### config.mk
export PLATFORM = ihp-sg13g2
export DESIGN_NAME = eth_phy_init_ctrl_flat
export DESIGN_NICKNAME = d
export VERILOG_FILES = /design/src/rtl/eth_phy_init_ctrl_if.sv /design/src/rtl/eth_phy_init_ctrl.sv /design/src/flat_wrapper.sv
export SDC_FILE = /design/constraint.sdc
export NUM_CORES = 1
export LEC_CHECK = 0
export ABC_AREA = 1
export ABC_CLOCK_PERIOD_IN_PS = 2500
export BUFFER_PORTS_ARGS = -buffer_cell sg13g2_buf_2
export CORE_MARGIN = 24
export CORE_UTILIZATION = 54
export CTS_CLUSTER_DIAMETER = 50
export CTS_CLUSTER_SIZE = 4
export DETAILED_ROUTE_END_ITERATION = 16
export PLACE_DENSITY = 0.84
export SYNTH_ARGS = -nofsm -noshare
export SYNTH_HDL_FRONTEND = slang
export SYNTH_SLANG_ARGS = --single-unit
### constraint.sdc
create_clock -name i_clock -period 2.5 [get_ports i_clock]
set_clock_uncertainty 0.2 [all_clocks]
set_input_delay 0.25 -clock i_clock [delete_from_list [all_inputs] [get_ports i_clock]]
set_output_delay 0.25 -clock i_clock [all_outputs]
set_load 0.01 [all_outputs]
### src/rtl/eth_phy_init_ctrl_if.sv
// MDIO master request/acknowledge bus between the PHY init sequencer and the MDIO engine.
interface eth_phy_init_ctrl_if;
    logic        mdio_req;
    logic        mdio_wr;
    logic [4:0]  mdio_phy_addr;
    logic [4:0]  mdio_reg_addr;
    logic [15:0] mdio_wdata;
    logic        mdio_ack;
    logic [15:0] mdio_rdata;

    // Sequencer side: issues requests, receives completions.
    modport master (
        output mdio_req, mdio_wr, mdio_phy_addr, mdio_reg_addr, mdio_wdata,
        input  mdio_ack, mdio_rdata
    );

    // MDIO engine side.
    modport slave (
        input  mdio_req, mdio_wr, mdio_phy_addr, mdio_reg_addr, mdio_wdata,
        output mdio_ack, mdio_rdata
    );
endinterface

### src/rtl/eth_phy_init_ctrl.sv
// SGMII PHY bring-up sequencer: hardware reset, config table writes over MDIO,
// then periodic BMSR polling for link state.
// Optional feature macro: ETH_PHY_TIMEOUT_EN (MDIO ack timeout with sticky error).
module eth_phy_init_ctrl #(
    parameter logic [4:0]  PHY_ADDR          = 5'd7,
    parameter int unsigned RESET_CYCLES      = 200000,
    parameter int unsigned POST_RESET_CYCLES = 1000000,
    parameter int unsigned NUM_CFG           = 4,
    parameter int unsigned POLL_CYCLES       = 5000000,
    parameter int unsigned TIMEOUT_CYCLES    = 100000
) (
    input  logic                 i_clock,
    input  logic                 i_reset,
    input  logic                 i_restart,
    output logic                 o_eth_reset_n,
    output logic [4:0]           o_cfg_index,
    input  logic [4:0]           i_cfg_reg,
    input  logic [15:0]          i_cfg_data,
    eth_phy_init_ctrl_if.master  mdio,
    output logic                 o_init_done,
    output logic                 o_link_up,
    output logic                 o_link_change,
    output logic                 o_error
);

    localparam int unsigned MAX_A = (RESET_CYCLES > POST_RESET_CYCLES) ? RESET_CYCLES : POST_RESET_CYCLES;
    localparam int unsigned MAX_B = (POLL_CYCLES > TIMEOUT_CYCLES) ? POLL_CYCLES : TIMEOUT_CYCLES;
    localparam int unsigned MAX_C = (MAX_A > MAX_B) ? MAX_A : MAX_B;
    localparam int unsigned CNT_W = $clog2(MAX_C) + 1;

    localparam logic [CNT_W-1:0] RST_LAST  = CNT_W'(RESET_CYCLES - 1);
    localparam logic [CNT_W-1:0] POST_LAST = CNT_W'(POST_RESET_CYCLES - 1);
    localparam logic [CNT_W-1:0] POLL_LAST = CNT_W'(POLL_CYCLES - 1);
    localparam logic [4:0]       CFG_LAST  = 5'((NUM_CFG == 0) ? 0 : NUM_CFG - 1);
    localparam logic [4:0]       BMSR_ADDR = 5'd1;

    typedef enum logic [2:0] {
        RST_HOLD, RST_WAIT, CFG_ISSUE, CFG_WAIT, POLL_ISSUE, POLL_WAIT, POLL_IDLE
    } state_t;

    state_t           r_state, w_state_nxt;
    logic [CNT_W-1:0] r_cnt, w_cnt;
    logic             r_pend, w_pend;
    logic             r_eth_reset_n, w_eth_reset_n;
    logic [4:0]       r_cfg_index, w_cfg_index;
    logic             r_req, w_req;
    logic             r_wr, w_wr;
    logic [4:0]       r_reg_addr, w_reg_addr;
    logic [15:0]      r_wdata, w_wdata;
    logic             r_init_done, w_init_done;
    logic             r_link_up, w_link_up;
    logic             r_link_change, w_link_change;
    logic             r_error, w_error;

    logic w_in_wait;
    logic w_ack;
    logic w_restart;
    logic w_tmo;
    logic w_abort;
    logic w_unused_rdata;

    assign w_in_wait = (r_state == CFG_WAIT) || (r_state == POLL_WAIT);
    assign w_ack     = w_in_wait & mdio.mdio_ack;
    assign w_restart = i_restart | r_pend;

`ifdef ETH_PHY_TIMEOUT_EN
    localparam logic [CNT_W-1:0] TMO_LAST = CNT_W'(TIMEOUT_CYCLES - 1);
    // Abort an outstanding request that has waited the full timeout window.
    assign w_tmo = w_in_wait & ~mdio.mdio_ack & (r_cnt == TMO_LAST);
`else
    assign w_tmo = 1'b0;
`endif

    // A restart takes effect outside a transaction, or on the ack that closes one.
    assign w_abort = (w_restart & (~w_in_wait | mdio.mdio_ack)) | w_tmo;

    assign w_unused_rdata = &{1'b0, mdio.mdio_rdata[15:3], mdio.mdio_rdata[1:0]};

    // State and datapath registers.
    always_ff @(posedge i_clock) begin
        if (i_reset) begin
            r_state       <= RST_HOLD;
            r_cnt         <= '0;
            r_pend        <= 1'b0;
            r_eth_reset_n <= 1'b0;
            r_cfg_index   <= '0;
            r_req         <= 1'b0;
            r_wr          <= 1'b0;
            r_reg_addr    <= '0;
            r_wdata       <= '0;
            r_init_done   <= 1'b0;
            r_link_up     <= 1'b0;
            r_link_change <= 1'b0;
            r_error       <= 1'b0;
        end else begin
            r_state       <= w_state_nxt;
            r_cnt         <= w_cnt;
            r_pend        <= w_pend;
            r_eth_reset_n <= w_eth_reset_n;
            r_cfg_index   <= w_cfg_index;
            r_req         <= w_req;
            r_wr          <= w_wr;
            r_reg_addr    <= w_reg_addr;
            r_wdata       <= w_wdata;
            r_init_done   <= w_init_done;
            r_link_up     <= w_link_up;
            r_link_change <= w_link_change;
            r_error       <= w_error;
        end
    end

    // Next-state selection.
    always_comb begin
        w_state_nxt = r_state;
        if (w_abort) begin
            w_state_nxt = RST_HOLD;
        end else begin
            case (r_state)
                RST_HOLD:   if (r_cnt == RST_LAST) w_state_nxt = RST_WAIT;
                RST_WAIT:   if (r_cnt == POST_LAST) w_state_nxt = (NUM_CFG > 0) ? CFG_ISSUE : POLL_ISSUE;
                CFG_ISSUE:  w_state_nxt = CFG_WAIT;
                CFG_WAIT:   if (w_ack) w_state_nxt = (r_cfg_index == CFG_LAST) ? POLL_ISSUE : CFG_ISSUE;
                POLL_ISSUE: w_state_nxt = POLL_WAIT;
                POLL_WAIT:  if (w_ack) w_state_nxt = POLL_IDLE;
                POLL_IDLE:  if (r_cnt >= POLL_LAST) w_state_nxt = POLL_ISSUE;
                default:    w_state_nxt = RST_HOLD;
            endcase
        end
    end

    // Next values of counter, bus request fields and status outputs.
    always_comb begin
        w_cnt         = r_cnt + CNT_W'(1);
        w_pend        = r_pend | i_restart;
        w_eth_reset_n = r_eth_reset_n;
        w_cfg_index   = r_cfg_index;
        w_req         = r_req;
        w_wr          = r_wr;
        w_reg_addr    = r_reg_addr;
        w_wdata       = r_wdata;
        w_init_done   = r_init_done;
        w_link_up     = r_link_up;
        w_link_change = 1'b0;
        w_error       = r_error | w_tmo;
        if (w_abort) begin
            w_cnt         = '0;
            w_pend        = 1'b0;
            w_eth_reset_n = 1'b0;
            w_cfg_index   = '0;
            w_req         = 1'b0;
            w_init_done   = 1'b0;
            w_link_up     = 1'b0;
            w_link_change = r_link_up;
        end else begin
            case (r_state)
                RST_HOLD: begin
                    if (r_cnt == RST_LAST) begin
                        w_cnt         = '0;
                        w_eth_reset_n = 1'b1;
                    end
                end
                RST_WAIT: begin
                    if (r_cnt == POST_LAST) w_cnt = '0;
                end
                CFG_ISSUE: begin
                    w_reg_addr = i_cfg_reg;
                    w_wdata    = i_cfg_data;
                    w_wr       = 1'b1;
                    w_req      = 1'b1;
                    w_cnt      = '0;
                end
                CFG_WAIT: begin
                    if (w_ack) begin
                        w_req = 1'b0;
                        w_cnt = '0;
                        if (r_cfg_index == CFG_LAST) begin
                            w_init_done = 1'b1;
                            w_cfg_index = '0;
                        end else begin
                            w_cfg_index = r_cfg_index + 5'd1;
                        end
                    end
                end
                POLL_ISSUE: begin
                    w_wr       = 1'b0;
                    w_reg_addr = BMSR_ADDR;
                    w_req      = 1'b1;
                    w_cnt      = '0;
                end
                POLL_WAIT: begin
                    // Ack cycle counts as the first cycle of the poll interval.
                    if (w_ack) begin
                        w_req         = 1'b0;
                        w_link_up     = mdio.mdio_rdata[2];
                        w_link_change = mdio.mdio_rdata[2] ^ r_link_up;
                        w_cnt         = CNT_W'(1);
                    end
                end
                default: ;
            endcase
        end
    end

    assign o_eth_reset_n      = r_eth_reset_n;
    assign o_cfg_index        = r_cfg_index;
    assign o_init_done        = r_init_done;
    assign o_link_up          = r_link_up;
    assign o_link_change      = r_link_change;
    assign o_error            = r_error;
    assign mdio.mdio_req      = r_req;
    assign mdio.mdio_wr       = r_wr;
    assign mdio.mdio_phy_addr = PHY_ADDR;
    assign mdio.mdio_reg_addr = r_reg_addr;
    assign mdio.mdio_wdata    = r_wdata;

endmodule

### src/flat_wrapper.sv
// flat-port wrapper written by rule: the top's interface ports become plain ports
module eth_phy_init_ctrl_flat 
#(
    parameter logic [4:0]  PHY_ADDR          = 5'd7,
    parameter int unsigned RESET_CYCLES      = 200000,
    parameter int unsigned POST_RESET_CYCLES = 1000000,
    parameter int unsigned NUM_CFG           = 4,
    parameter int unsigned POLL_CYCLES       = 5000000,
    parameter int unsigned TIMEOUT_CYCLES    = 100000
)
  (i_clock, i_reset, i_restart, o_eth_reset_n, o_cfg_index, i_cfg_reg, i_cfg_data, o_init_done, o_link_up, o_link_change, o_error, mdio_mdio_req, mdio_mdio_wr, mdio_mdio_phy_addr, mdio_mdio_reg_addr, mdio_mdio_wdata, mdio_mdio_ack, mdio_mdio_rdata);
  eth_phy_init_ctrl_if mdio_i ();
  input  logic i_clock;
  input  logic i_reset;
  input  logic i_restart;
  output logic o_eth_reset_n;
  output logic [4:0] o_cfg_index;
  input  logic [4:0] i_cfg_reg;
  input  logic [15:0] i_cfg_data;
  output logic o_init_done;
  output logic o_link_up;
  output logic o_link_change;
  output logic o_error;
  output wire logic [$bits(mdio_i.mdio_req)-1:0] mdio_mdio_req;
  output wire logic [$bits(mdio_i.mdio_wr)-1:0] mdio_mdio_wr;
  output wire logic [$bits(mdio_i.mdio_phy_addr)-1:0] mdio_mdio_phy_addr;
  output wire logic [$bits(mdio_i.mdio_reg_addr)-1:0] mdio_mdio_reg_addr;
  output wire logic [$bits(mdio_i.mdio_wdata)-1:0] mdio_mdio_wdata;
  input wire logic [$bits(mdio_i.mdio_ack)-1:0] mdio_mdio_ack;
  input wire logic [$bits(mdio_i.mdio_rdata)-1:0] mdio_mdio_rdata;
  assign mdio_mdio_req = mdio_i.mdio_req;
  assign mdio_mdio_wr = mdio_i.mdio_wr;
  assign mdio_mdio_phy_addr = mdio_i.mdio_phy_addr;
  assign mdio_mdio_reg_addr = mdio_i.mdio_reg_addr;
  assign mdio_mdio_wdata = mdio_i.mdio_wdata;
  assign mdio_i.mdio_ack = mdio_mdio_ack;
  assign mdio_i.mdio_rdata = mdio_mdio_rdata;
  eth_phy_init_ctrl #(.PHY_ADDR(PHY_ADDR), .RESET_CYCLES(RESET_CYCLES), .POST_RESET_CYCLES(POST_RESET_CYCLES), .NUM_CFG(NUM_CFG), .POLL_CYCLES(POLL_CYCLES), .TIMEOUT_CYCLES(TIMEOUT_CYCLES)) u_core (.i_clock(i_clock), .i_reset(i_reset), .i_restart(i_restart), .o_eth_reset_n(o_eth_reset_n), .o_cfg_index(o_cfg_index), .i_cfg_reg(i_cfg_reg), .i_cfg_data(i_cfg_data), .mdio(mdio_i), .o_init_done(o_init_done), .o_link_up(o_link_up), .o_link_change(o_link_change), .o_error(o_error));
endmodule
---- Word-level counts from Yosys, hierarchy flattened ----
Cells that the tools add are included.
word-level totals
  memories ................................ 0
  logic and storage cells ................. 72
  flip-flop bits (word level) ............. 60
  memory bits (read-only) ................. 0
  memory bits (writable) .................. 0
  output and inout port bits .............. 38
  bits in latches ......................... 0
  bits of input ports ..................... 41
operators by class
  mux-type cells .......................... 20
  shifts and indexed selects .............. 0
  eq/ne operators ......................... 15
  reductions and logical operators ........ 15
  div/mod/pow operators ................... 0
  add/subtract/negate cells ............... 2
  multipliers ............................. 0
  magnitude comparators ................... 1
  bitwise gates (word level) .............. 7
operators with widths
  kind                                                                  count
  case mux 24 bit (5 select lines)                                      1
  2-to-1 mux 24 bit                                                     4
  adder 24 x 1 -> 24 bit (second input constant)                        1
  == test 24 x 18 -> 1 bit (second input constant)                      1
  == test 24 x 20 -> 1 bit (second input constant)                      1
  greater-or-equal comparator 24 x 23 -> 1 bit (second input constant)  1
  case mux 3 bit (7 select lines)                                       1
  2-to-1 mux 3 bit                                                      6
  != test 2 x 1 -> 1 bit (second input constant)                        6
  AND reduction 2 bit                                                   6
  case mux 5 bit (2 select lines)                                       1
  == test 3 bit (second input constant)                                 3
  == test 3 x 2 -> 1 bit (second input constant)                        2
  OR reduction 2 bit                                                    3
  adder 5 x 1 -> 5 bit (second input constant)                          1
  == test 5 x 2 -> 1 bit (second input constant)                        1
  2-to-1 mux 5 bit                                                      1
  AND reduction 5 bit                                                   1
  2-to-1 mux 1 bit                                                      4
  case mux 1 bit (2 select lines)                                       2
  nonzero test 2 bit                                                    2
  == test 3 x 1 -> 1 bit (second input constant)                        1
  logical NOT 3 bit                                                     1
  AND reduction 3 bit                                                   1
  other kinds (5)                                                       8

---- Longest topological paths before layout ----
Gate-level depths: netlist (run 1).
  depth in word-level cells ............... 7
  depth in mapped cells ................... 15

---- Least setup slack after synthesis (run 1) ----
OpenSTA, ideal clock, no wires.
  path kind ............................... register to register
  start ................................... register u_core.r_cnt[0]
  end ..................................... register u_core.r_cnt[23]
  setup time .............................. 119 ps
  arrival ................................. 1495 ps
  stages on the path, launching flop included .. 11
  path slack .............................. 686 ps
  data required time ...................... 2181 ps
  path through ............................ dfrbpq_1 nand3_1 nor3_2 nand4_1 nor3_2 nand4_1 nor3_2 nand3_1 nand2_1 nand2_1 nor2b_2
between the ends
  longest elaborated chain between the ends .. 3
  elaborated cells between the ends (all ways) .. 8
  classes of those cells .................. 1 x add/sub; 2 x eq/ne; 5 x mux
ends and longest elaborated chain
  item                                            line                      source
  start, declared                                 eth_phy_init_ctrl.sv:42   logic [CNT_W-1:0] r_cnt, w_cnt;
  start signal, assigned                          eth_phy_init_ctrl.sv:97   r_cnt <= w_cnt;
  adder 24 x 1 -> 24 bit (tied with other cells)  eth_phy_init_ctrl.sv:133  w_cnt = r_cnt + CNT_W'(1);
  2-to-1 mux 24 bit, on equally long branches     n/a
  case mux 24 bit (5 select lines) (*)            eth_phy_init_ctrl.sv:155  case (r_state)
Mark *: on every way between the ends. The rest lies on a longest branch, timed or not.
A chain may end at the register's enable or synchronous reset.

---- Worst setup path in the final report (run 1) ----
  start ................................... register u_core.r_state[0]
  end ..................................... register u_core.r_reg_addr[3], in the netlist u_core.mdio.mdio_reg_addr[3]
between the ends
  longest elaborated chain between the ends .. 7
  elaborated cells between the ends (all ways) .. 12
  classes of those cells .................. 4 x eq/ne; 1 x mux; 4 x bitwise; 3 x reduce/logical
ends and longest elaborated chain
  item                                                            line                      source
  start, declared                                                 eth_phy_init_ctrl.sv:41   state_t r_state, w_state_nxt;
  start signal, assigned                                          eth_phy_init_ctrl.sv:96   r_state <= w_state_nxt;
  == test 3 x 2 -> 1 bit / == test 3 bit (equally long branches)  eth_phy_init_ctrl.sv:62   assign w_in_wait = (r_state == CFG_WAIT) || (r_state == POLL_WAIT);
  logical OR 1 bit                                                eth_phy_init_ctrl.sv:62
  NOT 1 bit                                                       eth_phy_init_ctrl.sv:75   assign w_abort = (w_restart & (~w_in_wait | mdio.mdio_ack)) | w_tmo;
  OR 1 bit                                                        eth_phy_init_ctrl.sv:75
  AND 1 bit                                                       eth_phy_init_ctrl.sv:75
  NOT 1 bit (no source line)                                      n/a
  AND reduction 2 bit (no source line)                            n/a
  end signal, assigned                                            eth_phy_init_ctrl.sv:103  r_reg_addr <= w_reg_addr;
  end, declared                                                   eth_phy_init_ctrl.sv:48   logic [4:0] r_reg_addr, w_reg_addr;
Parallel ways exist; a longest one is shown, timed or not.

==> flow_summary_export.csv, run 1 <==
group,metric,value,unit
global_route,metal3_usage,0.120,
timing,hold_slack,0.0985,ns
detailed_routing,drtIter0Drc,268,
floorplanning,die-area,21500,µm²
floorplanning,dieWidth,147,µm
global_route,grt_pass1_wl,19000,µm
cells_and_area,stdcell_area,7050,µm²
placement,dpl_cell_area,6230,µm²
timing,worst_slew_margin_rel,0.865,
cells_and_area,diodes,0,
global_route,metal4_usage,0.00616,
detailed_routing,routed_wl,12100,µm
floorplanning,start_util,0.564,
placement,dpl.hpwl,7900,µm
setup_path,cpMostUsedCell,"nor2_1",
global_route,grt_pass1_vias,2864,
timing,tightest_slew,0.339,ns
clock_network,cts_tree,"done",
synth,ys_types,25,
synth,synth_area_leaders,"dfrbpq_1, nor2_1, a21oi_1, inv_1, nand2_1",
timing,hold_violations,0,
synth,synth_ff_type,"dfrbpq_1",
clock_network,clockRootBuffer,"buf_4",
timing,slew_viol_final,0,
global_route,metal2_usage,0.205,
synth,synth_top_area_share,0.560,
timing,rsz0062_at_grt,"no",
detailed_routing,drc,0,
setup_path,cp_slowest_stage_delay,0.34,ns
setup_path,endpoint_kind,"register",
placement,port-buffer-count,57,
clock_network,htreeDepth,4,
synth,synthesis.area,5250,µm²
setup_path,r2r_end,"u_core.mdio.mdio_reg_addr[3]$_SDFFE_PP0P_",
synth,syn_inst,343,
detailed_routing,wl_metal2,6290,µm
global_route,track_usage,0.0801,
synth,yosysSeqAreaShare,0.560,
outcome,status,"finished, violations left",
cells_and_area,final_cell_mix,"tiehi, dfrbpq_1, buf_2, inv_1, nor2_1",
clock_network,clock_latency,0.33,ns
timing,post-route-min-period,2.16,ns
setup_path,cp_top_family,"simple AND/OR/NAND/NOR gates",
clock_network,cts.path.max_buffers,2,
clock_network,clock-sinks,60,
floorplanning,rows,25,
pwr,vdd_drop_max,3.53,mV
setup_path,path_cells,"inv_1 > nor2_1 > a21oi_1 > nor2_1 > inv_1 > nand2b_1 > nand2_1 > nor2_1 > buf_1 > a22oi_1 > nor2_1",
setup_path,cp-endpoint,"u_core.mdio.mdio_reg_addr[3]$_SDFFE_PP0P_",
timing,fmax,463,MHz
clock_network,clk_pin_slew,0.03,ns
synth,yosysWarnings,1,
timing,drv_fanout,1,
placement,gp_congestion,0.529,
synth,ys_ff_latch,60,
detailed_routing,firstDrtPassIters,4,
setup_path,r2r_cells,11,
setup_path,critPathRequiredTime,2.49,ns
synth,synth_top_area_cell,"dfrbpq_1",
outcome,violations,"max-fanout violations",
detailed_routing,wl_metal4,791,µm
setup_path,worstReg2RegStart,"u_core.r_state[0]$_SDFFE_PP0P_",
clock_network,numCtsBuffers,17,
cells_and_area,layout-drive-gt1-share,0.155,
setup_path,cp.arrival,2.15,ns
global_route,grt.overflow.total,0,
floorplanning,die_h,147,µm
synth,synth_area_per_cell,15.3,µm²
clock_network,postCtsSetupBuffers,0,
floorplanning,taps,0,
pwr,power_leakage,190,nW
setup_path,crit_start,"u_core.r_state[0]$_SDFFE_PP0P_",
setup_path,crit_type,"reg2reg",
setup_path,worst-r2r-setup-slack,0.34,ns
timing,setup_viol,0,
floorplanning,core_area,9300,µm²
setup_path,crit_slowest_cell,"nor2_1",
cells_and_area,syn2layout_area_growth,34.3,%
timing,period_share,0.864,
detailed_routing,vias,2808,
worst_hold_path,min_path_type,"reg2reg",
global_route,grt_max_degree,17,
setup_path,cp_num_buf_inv,3,
detailed_routing,viasPerCell,5.51,
cells_and_area,instances_no_fill,510,
setup_path,path_max_fanout,8,
placement,dp.cells,464,
cells_and_area,layout_commonest_cell,"tiehi",
timing,fin_tns_setup,0,ns
floorplanning,pin_count,79,
detailed_routing,drt-wirelength-per-cell,23.8,µm
detailed_routing,drtAntennaViolNets,0,
cells_and_area,fin_nets,549,
setup_path,critPathLaunchType,"register",
global_route,antenna_found_initial,0,
pwr,power.density,303,nW/µm²
setup_path,path_depth,11,
detailed_routing,wl_metal3,5040,µm
global_route,top_usage_layer,"Metal2",
run,cap_violations,0,
==> cells by family after synthesis <==
kind of cell	count (synthesis)	share of synthesized area
AO/OA/AOI/OAI	66	0.118
XOR/XNOR	5	0.0138
buffers and inverters	63	0.0706
flip-flops	60	0.560
other	2	0.00277
AND/OR/NAND/NOR	147	0.235
==> worst register-to-register path: stages (launching register included) <==
cell      delay, ns
dfrbpq_1       0.26
inv_1          0.11
nor2_1         0.12
a21oi_1        0.11
nor2_1         0.07
inv_1          0.07
nand2b_1       0.10
nand2_1        0.20
nor2_1         0.34
buf_1          0.25
a22oi_1        0.11
nor2_1         0.10
==> worst min-delay path by stage <==
| stage | start | end | slack, ns | depth (start not counted) |
|---|---|---|---|---|
| 6_report | u_core.o_eth_reset_n$_SDFFE_PP0P_ | u_core.o_eth_reset_n$_SDFFE_PP0P_ | 0.1 | 2 |
| 5_1_grt | u_core.mdio.mdio_reg_addr[0]$_SDFFE_PP0P_ | u_core.mdio.mdio_reg_addr[0]$_SDFFE_PP0P_ | 0.12 | 2 |
| 4_1_cts | u_core.o_eth_reset_n$_SDFFE_PP0P_ | u_core.o_eth_reset_n$_SDFFE_PP0P_ | 0.10 | 2 |
| 3_5_place_dp | u_core.o_eth_reset_n$_SDFFE_PP0P_ | u_core.o_eth_reset_n$_SDFFE_PP0P_ | 0.09 | 2 |
| 3_3_place_gp | u_core.mdio.mdio_reg_addr[0]$_SDFFE_PP0P_ | u_core.mdio.mdio_reg_addr[0]$_SDFFE_PP0P_ | 0.07 | 2 |
| 2_1_floorplan | u_core.r_cnt[18]$_SDFF_PP0_ | u_core.r_cnt[18]$_SDFF_PP0_ | 0.09 | 2 |
==> layer usage <==
layer   part of all wire  vias up
Metal5                 0        -
Metal4             0.065        0
Metal3              0.42      118
Metal2              0.52     1254
Metal1                 -     1436
==> layout make-up <==
class / instances / area (µm²)
Sequential cell: 60 / 2940
Tie cell: 66 / 479
Timing Repair Buffer: 95 / 1020
Fill cell: 390 / 2250
Clock buffer: 17 / 392
Multi-Input combinational cell: 218 / 1920
Clock inverter: 4 / 21.8
Inverter: 50 / 272
==> cells in the mapped netlist (2+ instances only) <==
library cell and instances:
dfrbpq_1 60, inv_1 50, nor2_1 45, nand2_1 36
a21oi_1 33, nor3_1 28, o21ai_1 25, buf_1 11
nand3_1 11, a22oi_1 6, nor2b_1 6, nand4_1 5
and2_1 4, nand2b_1 4, xor2_1 4, nor3_2 3
nor4_1 3, buf_2 2
==> power breakdown <==
part	internal [W]	switching, W
Sequential	0.00130	0.00000148
Clock	0.000485	0.000270
Combinational	0.0000376	0.0000412
Total	0.00182	0.000312
==> timing repair <==
action                    in CTS  in global routing
gates resized for setup        0                  0
hold buffers                  25                  0
hold endpoints to repair      28                  0
==> sequential cells by signal (all words and copies together) (netlist names), 3 cells and up <==
| name | cells |
|---|---|
| u_core.r_cnt | 24 |
| u_core.mdio.mdio_wdata | 16 |
| u_core.mdio.mdio_reg_addr | 5 |
| u_core.o_cfg_index | 5 |
| u_core.r_state | 3 |
==> through the flow <==
step | utilization | power (W) | setup slack, ns
2_1_floorplan | - | 0.00134 | 0.686
3_3_place_gp | 0.669 | 0.00136 | 0.468
3_5_place_dp | 0.669 | 0.00136 | 0.467
4_1_cts | 0.758 | 0.00214 | 0.450
5_1_grt | 0.758 | 0.00221 | 0.133
6_report | 0.758 | 0.00214 | 0.339
No activity file was read; power rests on OpenSTA's default activity.
==> inputs of run 2 (changes only) <==
--- a/config.mk
+++ b/config.mk
@@ -8,12 +8,15 @@
 export ABC_AREA = 1
 export ABC_CLOCK_PERIOD_IN_PS = 2500
 export BUFFER_PORTS_ARGS = -buffer_cell sg13g2_buf_2
+export CAP_MARGIN = 20
 export CORE_MARGIN = 24
 export CORE_UTILIZATION = 54
 export CTS_CLUSTER_DIAMETER = 50
 export CTS_CLUSTER_SIZE = 4
 export DETAILED_ROUTE_END_ITERATION = 16
 export PLACE_DENSITY = 0.84
+export RECOVER_POWER = 25
+export SETUP_SLACK_MARGIN = 0.5
 export SYNTH_ARGS = -nofsm -noshare
 export SYNTH_HDL_FRONTEND = slang
 export SYNTH_SLANG_ARGS = --single-unit
==> flow_summary_export.csv, run 2 (synthesis gave the netlist of run 1 again) <==
group,metric,value,unit
floorplanning,start_util,0.564,
setup_path,critPathLaunchType,"register",
timing,fin_tns_setup,0,ns
placement,dpl_cell_area,6230,µm²
detailed_routing,routed_wl,13400,µm
detailed_routing,drtAntennaViolNets,0,
timing,worst_slew_margin_rel,0.891,
pwr,vdd_drop_max,2.71,mV
setup_path,cpMostUsedCell,"nor3_2",
clock_network,clock-sinks,60,
cells_and_area,diodes,0,
pwr,power_leakage,185,nW
placement,port-buffer-count,57,
global_route,grt_pass1_wl,19100,µm
pwr,p_total,0.00216,W
pwr,internal-power,0.00183,W
setup_path,path_max_fanout,5,
pwr,p_clk_frac,0.358,
clock_network,clk_pin_slew,0.03,ns
cells_and_area,multi_input_area,1950,µm²
cells_and_area,layout_commonest_cell,"tiehi",
setup_path,cp_slowest_stage_delay,0.25,ns
floorplanning,dieWidth,147,µm
setup_path,cp_top_family,"simple AND/OR/NAND/NOR gates",
detailed_routing,viasPerCell,5.82,
cells_and_area,seq_area,2940,µm²
timing,post-route-min-period,1.88,ns
setup_path,endpoint_kind,"register",
setup_path,crit_type,"reg2reg",
setup_path,cp_num_buf_inv,0,
floorplanning,core_area,9300,µm²
cells_and_area,fin_nets,559,
floorplanning,rows,25,
placement,dpl.hpwl,7900,µm
placement,gp_congestion,0.529,
detailed_routing,vias,3024,
clock_network,cts.path.max_buffers,2,
pwr,switching_share,0.154,
pwr,power_frac_comb,0.038,
global_route,track_usage,0.0807,
setup_path,crit_slowest_cell,"dfrbpq_1",
timing,setup_viol,0,
detailed_routing,firstDrtPassIters,5,
cells_and_area,final_cell_mix,"tiehi, dfrbpq_1, inv_1, buf_1, nor2_1",
timing,hold_violations,0,
clock_network,clock_latency,0.33,ns
clock_network,htreeDepth,4,
clock_network,clockRootBuffer,"buf_4",
floorplanning,die_h,147,µm
cells_and_area,stdcell_area,7120,µm²
outcome,violations,"max-fanout violations",
timing,setup_ws,0.616,ns
floorplanning,pin_count,79,
global_route,grt_pass1_vias,2872,
cells_and_area,final.fill_count,394,
cells_and_area,layout-drive-gt1-share,0.125,
floorplanning,taps,0,
setup_path,critPathRequiredTime,2.51,ns
detailed_routing,wl_metal4,1220,µm
pwr,p_seq_frac,0.604,
timing,period_share,0.753,
timing,slew_viol_final,0,
run,cap_violations,0,
detailed_routing,drc,0,
cells_and_area,post-route-util,0.765,
clock_network,numCtsBuffers,17,
cells_and_area,largest_register,"u_core.r_cnt",
floorplanning,die-area,21500,µm²
clock_network,cts_tree,"done",
detailed_routing,drtIter0Drc,326,
setup_path,cp.arrival,1.89,ns
detailed_routing,wl_metal2,6880,µm
pwr,power.density,303,nW/µm²
outcome,status,"finished, violations left",
global_route,antenna_found_initial,0,
global_route,grt_max_degree,17,
worst_hold_path,min_path_type,"reg2reg",
detailed_routing,drt-wirelength-per-cell,25.8,µm
global_route,grt.overflow.total,0,
setup_path,path_cells,"nand3_1 > nor3_2 > nand4_1 > nor3_2 > nand4_1 > nor3_2 > nand3_1 > nand2_1 > nand2_1 > nor2b_2",
timing,tightest_slew,0.273,ns
cells_and_area,largest_reg_flops,24,
timing,fmax,531,MHz
placement,pre_cts_slack,0.467,ns
timing,rsz0062_at_grt,"no",
cells_and_area,syn2layout_area_growth,35.7,%
detailed_routing,wl_metal3,5280,µm
timing,drv_fanout,1,
pwr,power_switching,0.000332,W
## run 2: repair_timing
item                                    4_1_cts  5_1_grt
setup buffers                                 2        8
hold buffers                                 25        0
endpoints found under the setup margin       20       39
resized for setup                             1        7
hold endpoints to repair                     28        0
pin swaps                                     1        6
## run 2: final timing paths
path / startpoint / endpoint / slack (ns) / depth (start not counted)
setup / recovery: u_core.r_cnt[0]$_SDFF_PP0_ / u_core.r_cnt[23]$_SDFF_PP0_ / 0.62 / 10
hold / removal: u_core.o_eth_reset_n$_SDFFE_PP0P_ / u_core.o_eth_reset_n$_SDFFE_PP0P_ / 0.1 / 2
setup reg to reg: u_core.r_cnt[0]$_SDFF_PP0_ / u_core.r_cnt[23]$_SDFF_PP0_ / 0.62 / 10
hold reg to reg: u_core.o_eth_reset_n$_SDFFE_PP0P_ / u_core.o_eth_reset_n$_SDFFE_PP0P_ / 0.1 / 2
## run 2: per-stage QoR
step | instances | hold WS, ns
global placement | 464 | 0.0743
finish | 520 | 0.0972
detailed placement | 464 | 0.0941
global route | 520 | 0.133
CTS | 512 | 0.103
floorplan | 407 | 0.0852
## run 2: area by class of cell
cell class              count  area share
clock buffers              17      0.0551
clock inverters             4     0.00306
inverters                  50      0.0382
multi-input cells         218       0.274
flip-flops and latches     60       0.413
tie cells                  66      0.0673
repair buffers            105       0.149
## run 2: worst reg2reg max path: cells and delay by family, from the launching register on
kind          cells  stage delay, ns
simple gates     10            1.32
flops             1            0.25
## run 2: power by group through the flow
| stage | sequential (W) | combinational [W] | clock (W) |
|---|---|---|---|
| 4_1_cts | 0.00130 | 0.0000706 | 0.000766 |
| 3_5_place_dp | 0.00132 | 0.0000464 | 0 |
| 2_1_floorplan | 0.00132 | 0.0000280 | 0 |
| 3_3_place_gp | 0.00132 | 0.0000452 | 0 |
| 6_report | 0.00130 | 0.0000825 | 0.000773 |
| 5_1_grt | 0.00130 | 0.0000892 | 0.000831 |
## run 2: metal layers
layer   GRT usage  vias up  share of wire
Metal5          0        -         0.0023
Metal4    0.00935        5          0.091
Metal3      0.119      185           0.39
Metal2      0.205     1378           0.51
Metal1          -     1456              -
